$ cat src/rtl/keypad_scanner.sv
// 4x4 matrix keypad scanner: row-multiplexed sensing, frame-level debounce, valid/ready key output.
// Define KEYPAD_REPEAT_EN to auto-repeat a held key (REPEAT_DELAY, then every REPEAT_RATE frames).
module keypad_scanner #(
  parameter int SCAN_DIV       = 1000,
  parameter int DEBOUNCE_SCANS = 4,
  parameter int REPEAT_DELAY   = 50,
  parameter int REPEAT_RATE    = 10
) (
  input  logic       clk,
  input  logic       rstn,
  output logic [3:0] row,
  input  logic [3:0] col,
  output logic [3:0] key_code,
  output logic       key_valid,
  input  logic       key_ready,
  output logic       key_down,
  output logic       overrun
);

  if (SCAN_DIV < 4 || SCAN_DIV > 65535 || DEBOUNCE_SCANS < 2 || DEBOUNCE_SCANS > 15 ||
      REPEAT_DELAY < 1 || REPEAT_RATE < 1) begin : g_param_err
    $error("keypad_scanner: parameter out of range");
  end

  typedef enum logic [1:0] {S_IDLE, S_DEBOUNCE, S_PRESSED, S_RELEASE} state_t;

  logic [15:0] div_cnt;
  logic        tick, frame_end, one, hit, emit, handshake;
  logic [3:0]  col_s1, col_s2;
  logic [1:0]  row_idx;
  logic [1:0]  acc_n, row_n, row_col, f_n;
  logic [3:0]  acc_code, f_code;
  logic [2:0]  sum_n;
  state_t      state, state_n;
  logic [3:0]  cand, cand_n, dcnt, dcnt_n, dcnt_inc;
`ifdef KEYPAD_REPEAT_EN
  logic [15:0] rpt_cnt, rpt_cnt_n, rpt_inc;
  logic        rpt_first, rpt_first_n;
`endif

  assign tick      = (div_cnt == 16'(SCAN_DIV - 1));
  assign frame_end = tick && (row_idx == 2'd3);
  assign row       = ~(4'b0001 << row_idx);

  // Key count per row saturates at 2: anything beyond one key is a ghost-prone MULTI frame.
  always_comb begin
    row_n   = 2'd0;
    row_col = 2'd0;
    for (int c = 0; c < 4; c++) begin
      if (!col_s2[c]) begin
        if (row_n != 2'd2) row_n = row_n + 2'd1;
        row_col = 2'(c);
      end
    end
    sum_n  = {1'b0, acc_n} + {1'b0, row_n};
    f_n    = (sum_n > 3'd2) ? 2'd2 : sum_n[1:0];
    f_code = (acc_n != 2'd0) ? acc_code : {row_idx, row_col};
  end

  assign one = frame_end && (f_n == 2'd1);
  assign hit = one && (f_code == cand);

  always_ff @(posedge clk or negedge rstn) begin
    if (!rstn) begin
      div_cnt  <= '0;
      col_s1   <= 4'hf;
      col_s2   <= 4'hf;
      row_idx  <= 2'd0;
      acc_n    <= 2'd0;
      acc_code <= 4'd0;
    end else begin
      col_s1  <= col;
      col_s2  <= col_s1;
      div_cnt <= tick ? '0 : div_cnt + 16'd1;
      if (tick) begin
        row_idx <= row_idx + 2'd1;
        if (row_idx == 2'd3) begin
          acc_n    <= 2'd0;
          acc_code <= 4'd0;
        end else begin
          acc_n    <= f_n;
          acc_code <= f_code;
        end
      end
    end
  end

  assign dcnt_inc = dcnt + 4'd1;
`ifdef KEYPAD_REPEAT_EN
  assign rpt_inc  = rpt_cnt + 16'd1;
`endif

  always_comb begin
    state_n = state;
    cand_n  = cand;
    dcnt_n  = dcnt;
    emit    = 1'b0;
`ifdef KEYPAD_REPEAT_EN
    rpt_cnt_n   = rpt_cnt;
    rpt_first_n = rpt_first;
`endif
    if (frame_end) begin
      case (state)
        S_IDLE: if (one) begin
          cand_n  = f_code;
          dcnt_n  = 4'd1;
          state_n = S_DEBOUNCE;
        end
        S_DEBOUNCE: begin
          if (hit) begin
            dcnt_n = dcnt_inc;
            if (dcnt_inc == 4'(DEBOUNCE_SCANS)) begin
              emit    = 1'b1;
              state_n = S_PRESSED;
`ifdef KEYPAD_REPEAT_EN
              rpt_cnt_n   = '0;
              rpt_first_n = 1'b1;
`endif
            end
          end else if (one) begin
            cand_n = f_code;
            dcnt_n = 4'd1;
          end else begin
            state_n = S_IDLE;
          end
        end
        S_PRESSED: begin
          if (hit) begin
`ifdef KEYPAD_REPEAT_EN
            if (rpt_inc == (rpt_first ? 16'(REPEAT_DELAY) : 16'(REPEAT_RATE))) begin
              emit        = 1'b1;
              rpt_cnt_n   = '0;
              rpt_first_n = 1'b0;
            end else begin
              rpt_cnt_n = rpt_inc;
            end
`endif
          end else begin
            state_n = S_RELEASE;
            dcnt_n  = 4'd1;
          end
        end
        S_RELEASE: begin
          if (hit) begin
            state_n = S_PRESSED;
`ifdef KEYPAD_REPEAT_EN
            rpt_cnt_n   = '0;
            rpt_first_n = 1'b1;
`endif
          end else begin
            dcnt_n = dcnt_inc;
            if (dcnt_inc == 4'(DEBOUNCE_SCANS)) state_n = S_IDLE;
          end
        end
        default: state_n = S_IDLE;
      endcase
    end
  end

  assign handshake = key_valid && key_ready;

  always_ff @(posedge clk or negedge rstn) begin
    if (!rstn) begin
      state     <= S_IDLE;
      cand      <= 4'd0;
      dcnt      <= 4'd0;
      key_down  <= 1'b0;
      key_code  <= 4'd0;
      key_valid <= 1'b0;
      overrun   <= 1'b0;
`ifdef KEYPAD_REPEAT_EN
      rpt_cnt   <= '0;
      rpt_first <= 1'b1;
`endif
    end else begin
      state    <= state_n;
      cand     <= cand_n;
      dcnt     <= dcnt_n;
      key_down <= (state_n == S_PRESSED) || (state_n == S_RELEASE);
`ifdef KEYPAD_REPEAT_EN
      rpt_cnt   <= rpt_cnt_n;
      rpt_first <= rpt_first_n;
`endif
      // A pending key is never overwritten; the new one is dropped and flagged instead.
      if (emit) begin
        if (!key_valid || handshake) begin
          key_code  <= cand;
          key_valid <= 1'b1;
          if (handshake) overrun <= 1'b0;
        end else begin
          overrun <= 1'b1;
        end
      end else if (handshake) begin
        key_valid <= 1'b0;
        overrun   <= 1'b0;
      end
    end
  end

endmodule

$ cat config.mk
export PLATFORM = asap7
export DESIGN_NAME = keypad_scanner
export DESIGN_NICKNAME = d
export VERILOG_FILES = /design/src/rtl/keypad_scanner.sv
export SDC_FILE = /design/constraint.sdc
export NUM_CORES = 1
export LEC_CHECK = 0
export BUFFER_PORTS_ARGS = -buffer_cell BUFx4_ASAP7_75t_R
export CAP_MARGIN = 20
export CORE_MARGIN = 1
export CORE_UTILIZATION = 44
export CORNER = WC
export DETAILED_ROUTE_END_ITERATION = 12
export GPL_TIMING_DRIVEN = 1
export SYNTH_ARGS = -nofsm -noshare
export SYNTH_HDL_FRONTEND = slang
export SYNTH_SLANG_ARGS = --single-unit
$ cat constraint.sdc
# times in ps, capacitances in fF
create_clock -name clk -period 785 [get_ports clk]
set_input_delay 157 -clock clk [delete_from_list [all_inputs] [get_ports clk]]
set_output_delay 157 -clock clk [all_outputs]
set_load 3 [all_outputs]
==> results by group, run 1 <==
Yosys
  • Mapped Area: 38.35 um2
  • Synth top area share: between 40% and 50%
  • Post-Syn Instances: 251
  • Mean post-synth cell area: 0.1528 um2
  • Primary FF master, synth: DFFASRHQNx1
  • Yosys reg bits: 48
  • Syn. warnings: 1
  • XOR/XNOR Fraction of Synth Area: roughly 7.5%
  • Largest family of logic cells by synthesized area: simple AND/OR/NAND/NOR gates
  • Area leader, netlist: DFFASRHQNx1
  • Compound-Gate Fraction of Synth Area: 17.11%
  • Adder-Cell Fraction of Synth Area: 0.3422%
  • Area contributors post-synth: DFFASRHQNx1 (47%), XOR2x2 (4.6%), AND2x2 (4.1%)
  • Simple-Gate Fraction of Synth Area: ~23%
  • Async S/R FF share, synth: 100.0%
  • Post-synth cell types: 32
  • Sequential share of the synthesized area: 47.45%

Drt
  • Residual DRC: 0
  • Final wirelength: about 610 um
  • Pre-Repair DR Iteration Count: 3
  • M2 Routed Length: 253 um
  • 1st-iter DRT viols: 74
  • Vias after detailed routing: about 2400
  • DR WL/cell: 1.591 um
  • DR WL M4: 44 um
  • Vias/cell: 6.328
  • Final ANT Viol Nets: 0
  • M3 WL post-DR: 304 um

Die
  • Site row count: 34
  • Core Area: 85.26 um2
  • IO Pins: 18
  • Die Y: 11.34 um
  • DIE AREA: 128.5 um2
  • Initial core utilization: approximately 45%
  • Chip width: 11.34 um

Power
  • Clock power frac: 41.5%
  • Switching Fraction: a little under a third
  • Sequential power share: 49.9%
  • VDD IR max: 705.2 uV
  • Combinational group share of total power: 8.6%
  • Power Internal: between 0.04 and 0.05 mW
  • Net Sw Power: 0.02219 mW
  • Pwr Density: approximately 1600 mW/mm2
  • Leak Pwr: roughly 480 nW

Worst setup path
  • Most frequent cell on the critical path: OR3x1
  • CP max stage cell: DFFASRHQNx1
  • Worst-path cell chain: OR4x1 > OR2x2 > OR3x1 > OR3x1 > OR3x1 > OR5x1 > XOR2x2
  • Worst-path fanout max: 6
  • Data arrival, critical path: 686 ps
  • Max stage delay on crit path: 136 ps
  • CP startpoint kind: register
  • Critical path type: reg -> reg
  • Critical path endpoint category: register
  • Critical Path RT: around 840 ps

Timing
  • Layout Skew: 10.18 ps
  • Worst Max-Slew Pin Slew: approximately 190 ps
  • Max Slew Vio Count: 0
  • Final Worst Setup Slack: 158.3 ps
  • Min Tclk post-route: 626.7 ps
  • Fmax: 1.596 GHz
  • RSZ-0062 raised after global routing: false
  • Hold WS: between 60 and 70 ps
  • Final setup viols: 0
  • Worst slew margin: between 40% and 50%
  • Post-route clock period utilization: approximately four fifths
  • Final hold vios: 0
  • Setup TNS: 0 ps

Placed design
  • Area post-placement: 43.59 um2
  • HPWL after detailed placement: 445.4 um
  • DP Cell Count: 376
  • Pre-CTS setup slack: ~170 ps
  • RePlAce Congestion: 0.5211
  • IO buf count: 17

Clocking
  • CTS tree: done
  • Clk sink count: 48
  • Hold buffers post-CTS: 0
  • Clock latency at the later pin of the worst-skew pair: 85 ps
  • CTS H-Tree Depth: 2
  • Reg clk slew, reported paths: around 66 ps
  • Setup repair bufs after CTS: 0
  • CTS Buf Count: 5
  • Cts repair resizes: 0
  • Root buffer cell: BUFx2
  • Max clock buf depth: 2

Global route
  • GRT Overall Usage: 6.203%
  • First-pass GRT wire length: 1.024 mm
  • Largest net degree at the start of global routing: 49
  • Number of global-route vias before repair: about 2200
  • GR Overflow Total: 0

Status
  • Status: finished clean

Final layout
  • Post-route cell area: 44.38 um2
  • Fin cells: between 300 and 400
  • # diodes: 0
  • Highest-count cells in the layout ignoring fill and taps: DFFASRHQNx1 (48), TIEHIx1 (48), INVx1 (27)
  • Layout cell share with drive strength beyond 1: roughly 27%
  • Synthesis-to-layout area growth: 15.74%
  • Net count, final: approximately 320

Worst hold path
  • Worst Hold Class: reg -> reg

Flow run
  • Max Cap Viol: 0
==> cell usage after synthesis (6+ instances only) <==
master / number
DFFASRHQNx1: 48
INVx1: 27
AND2x2: 18
OR3x1: 15
OA21x2: 14
NAND2x1: 12
AND3x1: 11
AOI21x1: 11
XOR2x2: 11
AO21x1: 10
OAI21x1: 10
AND4x1: 9
NOR2x1: 9
XNOR2x2: 7
BUFx2: 6
==> power by group through the flow <==
| stage | clock [mW] | combinational (mW) | sequential (mW) |
|---|---|---|---|
| final | 0.0302 | 0.00623 | 0.0362 |
| after global routing | 0.0327 | 0.00669 | 0.0363 |
| after CTS | 0.0310 | 0.00624 | 0.0362 |
| after detailed placement | 0 | 0.00624 | 0.0374 |
| after global placement | 0 | 0.00624 | 0.0374 |
| after floorplan | 0 | 0.00410 | 0.0374 |
==> worst max-delay path, delay by kind of cell (launching register included) <==
kind / cells / cell delay [ps]
and+or+nand+nor: 6 / 411
DFF: 1 / 136
xor gates and xnor gates: 1 / 53
==> cell type report <==
| type | count | area (um2) |
|---|---|---|
| Timing Repair Buffer | 17 | 1.735 |
| Fill cell | 460 | 40.88 |
| Inverter | 28 | 1.239 |
| Tie cell | 48 | 2.100 |
| Multi-Input combinational cell | 167 | 18.34 |
| Tap cell | 68 | 1.983 |
| Sequential cell | 48 | 18.20 |
| Clock buffer | 7 | 0.7144 |
| Clock inverter | 1 | 0.07290 |
==> final timing paths <==
check,depth (start not counted),slack [ps],end,from
setup / recovery,7,158,div_cnt[15],div_cnt[0]
hold / removal,1,65,col_s2[1],col_s1[1]
setup reg to reg,7,158,div_cnt[15],div_cnt[0]
hold reg to reg,1,65,col_s2[1],col_s1[1]
max in group asynchronous,1,586,col_s1[0],rstn
min in group asynchronous,1,91,key_code[0],rstn
==> layer usage <==
| metal | track usage [%] | share of wire, % |
|---|---|---|
| M5 | 1.399 | 1.3 |
| M7 | 0 | 0 |
| M2 | 14.33 | 41 |
| M4 | 1.960 | 7.2 |
| M3 | 12.60 | 50 |
| M6 | 0 | 0 |
==> registers in the layout (all words and copies together), names as in the netlist <==
register and count:
overrun 1, key_down 1, col_s2 4, dcnt 4
acc_n 2, row_idx 2, acc_code 4, cand 4
state 1, key_valid 1, key_code 4, col_s1 4
div_cnt 16
==> cell families after synthesis <==
kind of cell	Yosys count
buffers and inverters	35
XOR/XNOR	18
flip-flops	48
adder cells (fa/ha/maj)	1
AO/OA/AOI/OAI	56
other	1
AND/OR/NAND/NOR	92
==> per-stage QoR <==
stage	util, %	power, mW
floorplan	-	0.04149
global placement	51.13	0.04367
detailed placement	51.13	0.04367
CTS	52.05	0.07349
global route	52.05	0.07563
finish	52.05	0.07263
Power figures use the tool's default switching activity.
==> run 2, diff against run 1 <==
--- a/config.mk
+++ b/config.mk
@@ -12,6 +12,7 @@
 export CORNER = WC
 export DETAILED_ROUTE_END_ITERATION = 12
 export GPL_TIMING_DRIVEN = 1
+export PLACE_DENSITY = 0.65
 export SYNTH_ARGS = -nofsm -noshare
 export SYNTH_HDL_FRONTEND = slang
 export SYNTH_SLANG_ARGS = --single-unit
==> constraint.sdc (replaced) <==
# times in ps, capacitances in fF
create_clock -name clk -period 559 [get_ports clk]
set_input_delay 111.8 -clock clk [delete_from_list [all_inputs] [get_ports clk]]
set_output_delay 111.8 -clock clk [all_outputs]
set_load 3 [all_outputs]
==> run 2 against run 1 <==
Compared with the run above:
- count of clock-buffer cells in the layout did not move
- maximum frequency rose by 14%
- sequential share of layout area fell by 1.5 points
- routed wire length rose by 0.65%
- setup slack got worse by 150 ps
- highest routed layer unchanged
==> results by group, run 2 (synthesis results as in run 1) <==
Clocking
  • Root buffer cell: BUFx2
  • CTS tree: done
  • Reg clk slew, reported paths: 66 ps
  • CTS H-Tree Depth: 2
  • Hold buffers post-CTS: 0
  • Max clock buf depth: 2
  • Clk sink count: 48
  • Clock latency at the later pin of the worst-skew pair: 83 ps
  • CTS Buf Count: 5

Timing
  • Worst slew margin: 41.86%
  • Post-route clock period utilization: 98.68%
  • Min Tclk post-route: 551.6 ps
  • Max Slew Vio Count: 0
  • Final setup viols: 0
  • Layout Skew: 9.811 ps
  • Setup TNS: 0 ps
  • Hold WS: 27.31 ps
  • Worst Max-Slew Pin Slew: 186.0 ps
  • Fmax: 1.813 GHz
  • RSZ-0062 raised after global routing: true
  • Final Worst Setup Slack: 7.387 ps
  • Final hold vios: 0

Final layout
  • Fin cells: 407
  • Final core occ: between 50 and 60%
  • # diodes: 0
  • Highest-count cells in the layout ignoring fill and taps: DFFASRHQNx1 (48), TIEHIx1 (48), INVx1 (27), BUFx2 (27), AND2x2 (18)
  • Fill cell count: 466
  • Net count, final: between 300 and 400
  • Biggest register: div_cnt
  • Max reg flops: 16
  • Layout cell share with drive strength beyond 1: between 30% and 40%
  • Synthesis-to-layout area growth: 20.00%

Die
  • IO Pins: 18
  • Die Y: 11.34 um
  • Core Area: 85.26 um2
  • Chip width: 11.34 um
  • Site row count: 34
  • DIE AREA: approximately 130 um2
  • Initial core utilization: 44.97%

Worst setup path
  • Crit path max-delay family: simple AND/OR/NAND/NOR gates
  • CP max stage cell: DFFASRHQNx1
  • Critical path type: reg -> reg
  • RR Endpoint: div_cnt[15]
  • Worst-path fanout max: 6
  • Buffer and inverter count on the worst path: 0
  • Critical Path RT: 615 ps
  • Reg2Reg Setup Slack: 7 ps
  • Reg-to-Reg Start: div_cnt[0]
  • Worst-path cell chain: OR4x1 > OR2x2 > OR3x1 > OR3x1 > OR3x1 > OR5x1 > XOR2x2
  • CP startpoint kind: register
  • Max stage delay on crit path: 115 ps
  • Most frequent cell on the critical path: OR3x1
  • Data arrival, critical path: 607 ps
  • Worst Reg2Reg Path Length in Cells: 7
  • Critical path endpoint category: register

Global route
  • GR Overflow Total: 0
  • GRT Overall Usage: about 6.1%
  • Largest net degree at the start of global routing: 49
  • Number of global-route vias before repair: 2261
  • First-pass GRT wire length: roughly 1.0 mm

Flow run
  • Max Cap Viol: 0

Power
  • Leak Pwr: 522.2 nW
  • Clock power frac: 39.7%
  • Power Internal: 0.06817 mW
  • Combinational group share of total power: 9.3%
  • Sequential power share: 51.0%
  • Switching Fraction: 30.65%
  • VDD IR max: 1005 uV
  • Pwr Density: between 2000 and 2500 mW/mm2
  • Net Sw Power: 0.03036 mW

Worst hold path
  • Hold path startpoint: col[1]
  • Hold Path Depth: 1
  • Worst Hold Endpoint: col_s1[1]
  • Worst Hold Class: in -> reg

Drt
  • DR WL/cell: 1.511 um
  • Residual DRC: 0
  • Final wirelength: 615 um
  • 1st-iter DRT viols: 63
  • Vias after detailed routing: 2562
  • Pre-Repair DR Iteration Count: 2
  • Final ANT Viol Nets: 0
  • Vias/cell: 6.295

Placed design
  • RePlAce Congestion: 0.5451
  • IO buf count: 17
  • DP Cell Count: 394
  • Pre-CTS setup slack: ~21 ps
  • HPWL after detailed placement: approximately 460 um

Status
  • Status: finished clean
==> run 2: changes by cell type in the layout (fill, tap and decap cells not counted), sizes merged <==
cell / delta
BUF: +23
==> run 2: cell type report <==
cell class                 count  area [um2]  area share [%]
multi-input combinational    167       18.34           39.86
sequential                    48       18.20           39.54
timing repair buffer          40       3.441           7.478
tie                           48       2.100           4.563
tap                           68       1.983           4.309
inverter                      28       1.239           2.693
clock buffer                   7      0.6415           1.394
clock inverter                 1     0.07290          0.1584
==> run 2: power groups by stage <==
stage / registers [mW] / logic, mW / clock network (mW)
floorplan: 0.0525 / 0.00568 / 0
global placement: 0.0522 / 0.00909 / 0
detailed placement: 0.0523 / 0.00914 / 0
CTS: 0.0506 / 0.00915 / 0.0404
global route: 0.0506 / 0.00976 / 0.0423
finish: 0.0506 / 0.00919 / 0.0393
==> run 2: layer usage <==
| metal | vias to the layer above | routed length, um | track usage (%) |
|---|---|---|---|
| M1 | 989 | - | - |
| M2 | 1459 | 246 | 14.05 |
| M3 | 109 | 315 | 12.75 |
| M4 | 5 | 48 | 1.960 |
| M5 | 0 | 5 | 1.099 |
| M6 | 0 | 0 | 0 |
| M7 | - | 0 | 0 |
==> run 2: stage by stage <==
stage               power (mW)  cell area (um2)
floorplan              0.05815            40.42
global placement       0.06134            44.91
detailed placement     0.06140            44.91
CTS                     0.1001            45.62
global route            0.1027            46.01
finish                 0.09905            46.01
==> run 2: worst max path at each step <==
stage,startpoint,end,slack (ps),depth (start not counted)
after floorplan,div_cnt[0],div_cnt[15],-21,7
after global routing,div_cnt[0],div_cnt[15],-5,7
after detailed placement,div_cnt[0],div_cnt[15],21,7
after global placement,div_cnt[1],div_cnt[15],25,7
final,div_cnt[0],div_cnt[15],7,7
after CTS,div_cnt[1],div_cnt[15],6,7
==> run 2: timing repair <==
item / CTS / global route
gates resized for setup: 0 / 0
setup endpoints to repair: 0 / 4
setup buffers: 0 / 5
==> run 3, diff against run 2 <==
--- a/config.mk
+++ b/config.mk
@@ -11,7 +11,7 @@
 export CORE_UTILIZATION = 44
 export CORNER = WC
 export DETAILED_ROUTE_END_ITERATION = 12
-export GPL_TIMING_DRIVEN = 1
+export GPL_TIMING_DRIVEN = 0
 export PLACE_DENSITY = 0.65
 export SYNTH_ARGS = -nofsm -noshare
 export SYNTH_HDL_FRONTEND = slang
==> run 3 against run 2 <==
Compared with the run above:
- maximum frequency shrank 1.0%
- register-to-register slack lost 6 ps
- global-route usage rose by 0.45 points
- critical endpoint is now key_code[3]
- worst hold slack got worse by 3.3 ps
- setup slack got worse by 5.6 ps
- core utilization up 1.5 points
- routed wire length increased by 5.0%
- power increased by 0.87%
- non-clock buffer count increased by 13
- cell area increased by 2.8%
==> results by group, run 3 (synthesis results as in run 1) <==
Power
  • Sequential power share: about half
  • Clock power frac: approximately 40%
  • Power Internal: 0.06692 mW
  • Final Power: 0.09991 mW
  • Switching Fraction: 32.46%
  • VDD IR max: 1299 uV
  • Pwr Density: ~2100 mW/mm2
  • Leak Pwr: 553.9 nW
  • Net Sw Power: about 0.032 mW
  • Combinational group share of total power: under 10%

Drt
  • Residual DRC: 0
  • DR WL/cell: 1.538 um
  • Pre-Repair DR Iteration Count: 4
  • 1st-iter DRT viols: 66
  • Vias/cell: 6.060
  • Final ANT Viol Nets: 0
  • Vias after detailed routing: 2545
  • Final wirelength: 646 um

Worst setup path
  • CP startpoint kind: register
  • Worst-path fanout max: 5
  • Data arrival, critical path: 615 ps
  • Critical path endpoint category: register
  • Reg-to-Reg Start: div_cnt[2]
  • Worst Reg2Reg Path Length in Cells: 8
  • Critical Path RT: ~600 ps
  • RR Endpoint: key_code[3]
  • Critical path type: reg -> reg
  • Reg2Reg Setup Slack: 2 ps

Die
  • Chip width: 11.34 um
  • Initial core utilization: 44.97%
  • Die Y: roughly 11 um
  • IO Pins: 18
  • Site row count: 34
  • DIE AREA: 128.5 um2
  • Core Area: approximately 85 um2

Clocking
  • Root buffer cell: BUFx2
  • CTS Buf Count: 5
  • Reg clk slew, reported paths: 72 ps
  • CTS H-Tree Depth: 2
  • CTS tree: done
  • Clk sink count: 48
  • Hold buffers post-CTS: 0
  • Max clock buf depth: 2
  • Clock latency at the later pin of the worst-skew pair: a little under 90 ps

Final layout
  • Synthesis-to-layout area growth: 23.39%
  • # diodes: 0
  • Highest-count cells in the layout ignoring fill and taps: DFFASRHQNx1 (48), TIEHIx1 (48), BUFx2 (33)
  • Biggest register: div_cnt
  • Layout cell share with drive strength beyond 1: 35.51%
  • Fill cell count: 486
  • Multi-input gate area: about 19 um2
  • Register area: around 18 um2
  • Final core occ: 55.49%
  • Max reg flops: 16
  • Net count, final: approximately 360

Timing
  • Setup TNS: 0 ps
  • Post-route clock period utilization: 99.68%
  • Fmax: 1.795 GHz
  • Min Tclk post-route: 557.2 ps
  • Layout Skew: 11.20 ps
  • Final setup viols: 0
  • Worst Max-Slew Pin Slew: 179.8 ps
  • Final hold vios: 0
  • Worst slew margin: between 40% and 50%
  • Final Worst Setup Slack: 1.778 ps
  • Max Slew Vio Count: 0
  • RSZ-0062 raised after global routing: true

Worst hold path
  • Worst Hold Endpoint: col_s1[3]
  • Hold Path Depth: 1
  • Worst Hold Class: in -> reg
  • Hold path startpoint: col[3]

Global route
  • First-pass GRT wire length: 1.079 mm
  • Largest net degree at the start of global routing: 49
  • GRT Overall Usage: ~6.6%
  • GR Overflow Total: 0
  • Number of global-route vias before repair: approximately 2400

Placed design
  • HPWL after detailed placement: 456.4 um
  • IO buf count: 17
  • RePlAce Congestion: 0.5538
  • Pre-CTS setup slack: -44.72 ps

Status
  • Status: finished clean

Flow run
  • Max Cap Viol: 0
[run 3: critical path: stages, from the launching register on]
cell         delay, ps
DFFASRHQNx1        114
BUFx3               39
OR3x1               46
OR5x1               65
OR5x1               85
OR4x2               84
BUFx6f              36
OA21x2              38
AOI21x1             19
[run 3: power groups by stage]
stage | Clock, mW | Combinational [mW] | Sequential (mW)
after floorplan | 0 | 0.00568 | 0.0525
after global routing | 0.0427 | 0.0100 | 0.0506
after CTS | 0.0407 | 0.00938 | 0.0506
after global placement | 0 | 0.00874 | 0.0525
after detailed placement | 0 | 0.00879 | 0.0525
final | 0.0400 | 0.00937 | 0.0506
[run 3: area by class of cell]
cell class,instances,area share [%]
timing repair buffer,48,8.752
multi-input combinational,167,39.17
clock buffer,6,1.140
sequential,48,38.46
tap,68,4.191
tie,48,4.438
inverter,28,2.650
buffer,5,0.8320
clock inverter,2,0.3698
[run 3: worst max-delay path by stage]
stage	start	end	slack [ps]	cells past startpoint
6_report	div_cnt[2]	key_code[3]	2	8
5_1_grt	div_cnt[1]	key_code[3]	-9	8
4_1_cts	div_cnt[1]	div_cnt[15]	-0.9	7
3_5_place_dp	div_cnt[0]	div_cnt[15]	-45	7
3_3_place_gp	div_cnt[0]	div_cnt[15]	-44	7
2_1_floorplan	div_cnt[0]	div_cnt[15]	-21	7
[run 3: layer usage]
metal / up-vias / routed length (um) / track usage (%)
M4: 5 / 43 / 1.927
M1: 1015 / - / -
M3: 95 / 334 / 13.48
M7: - / 0 / 0
M2: 1430 / 261 / 15.26
M6: 0 / 0 / 0
M5: 0 / 7 / 1.399
[run 3: what timing repair did]
action	4_1_cts	5_1_grt
pin swaps	10	11
setup endpoints to repair	12	5
resized for setup	5	1
setup buffers	18	13
[run 3: through the flow]
stage | instances | area [um2] | hold slack, ps
after floorplan | 298 | 40.42 | 67.23
after detailed placement | 383 | 44.13 | 67.79
after CTS | 408 | 46.31 | 20.69
final | 420 | 47.31 | 23.97
after global routing | 420 | 47.31 | 13.17
after global placement | 383 | 44.13 | 67.77
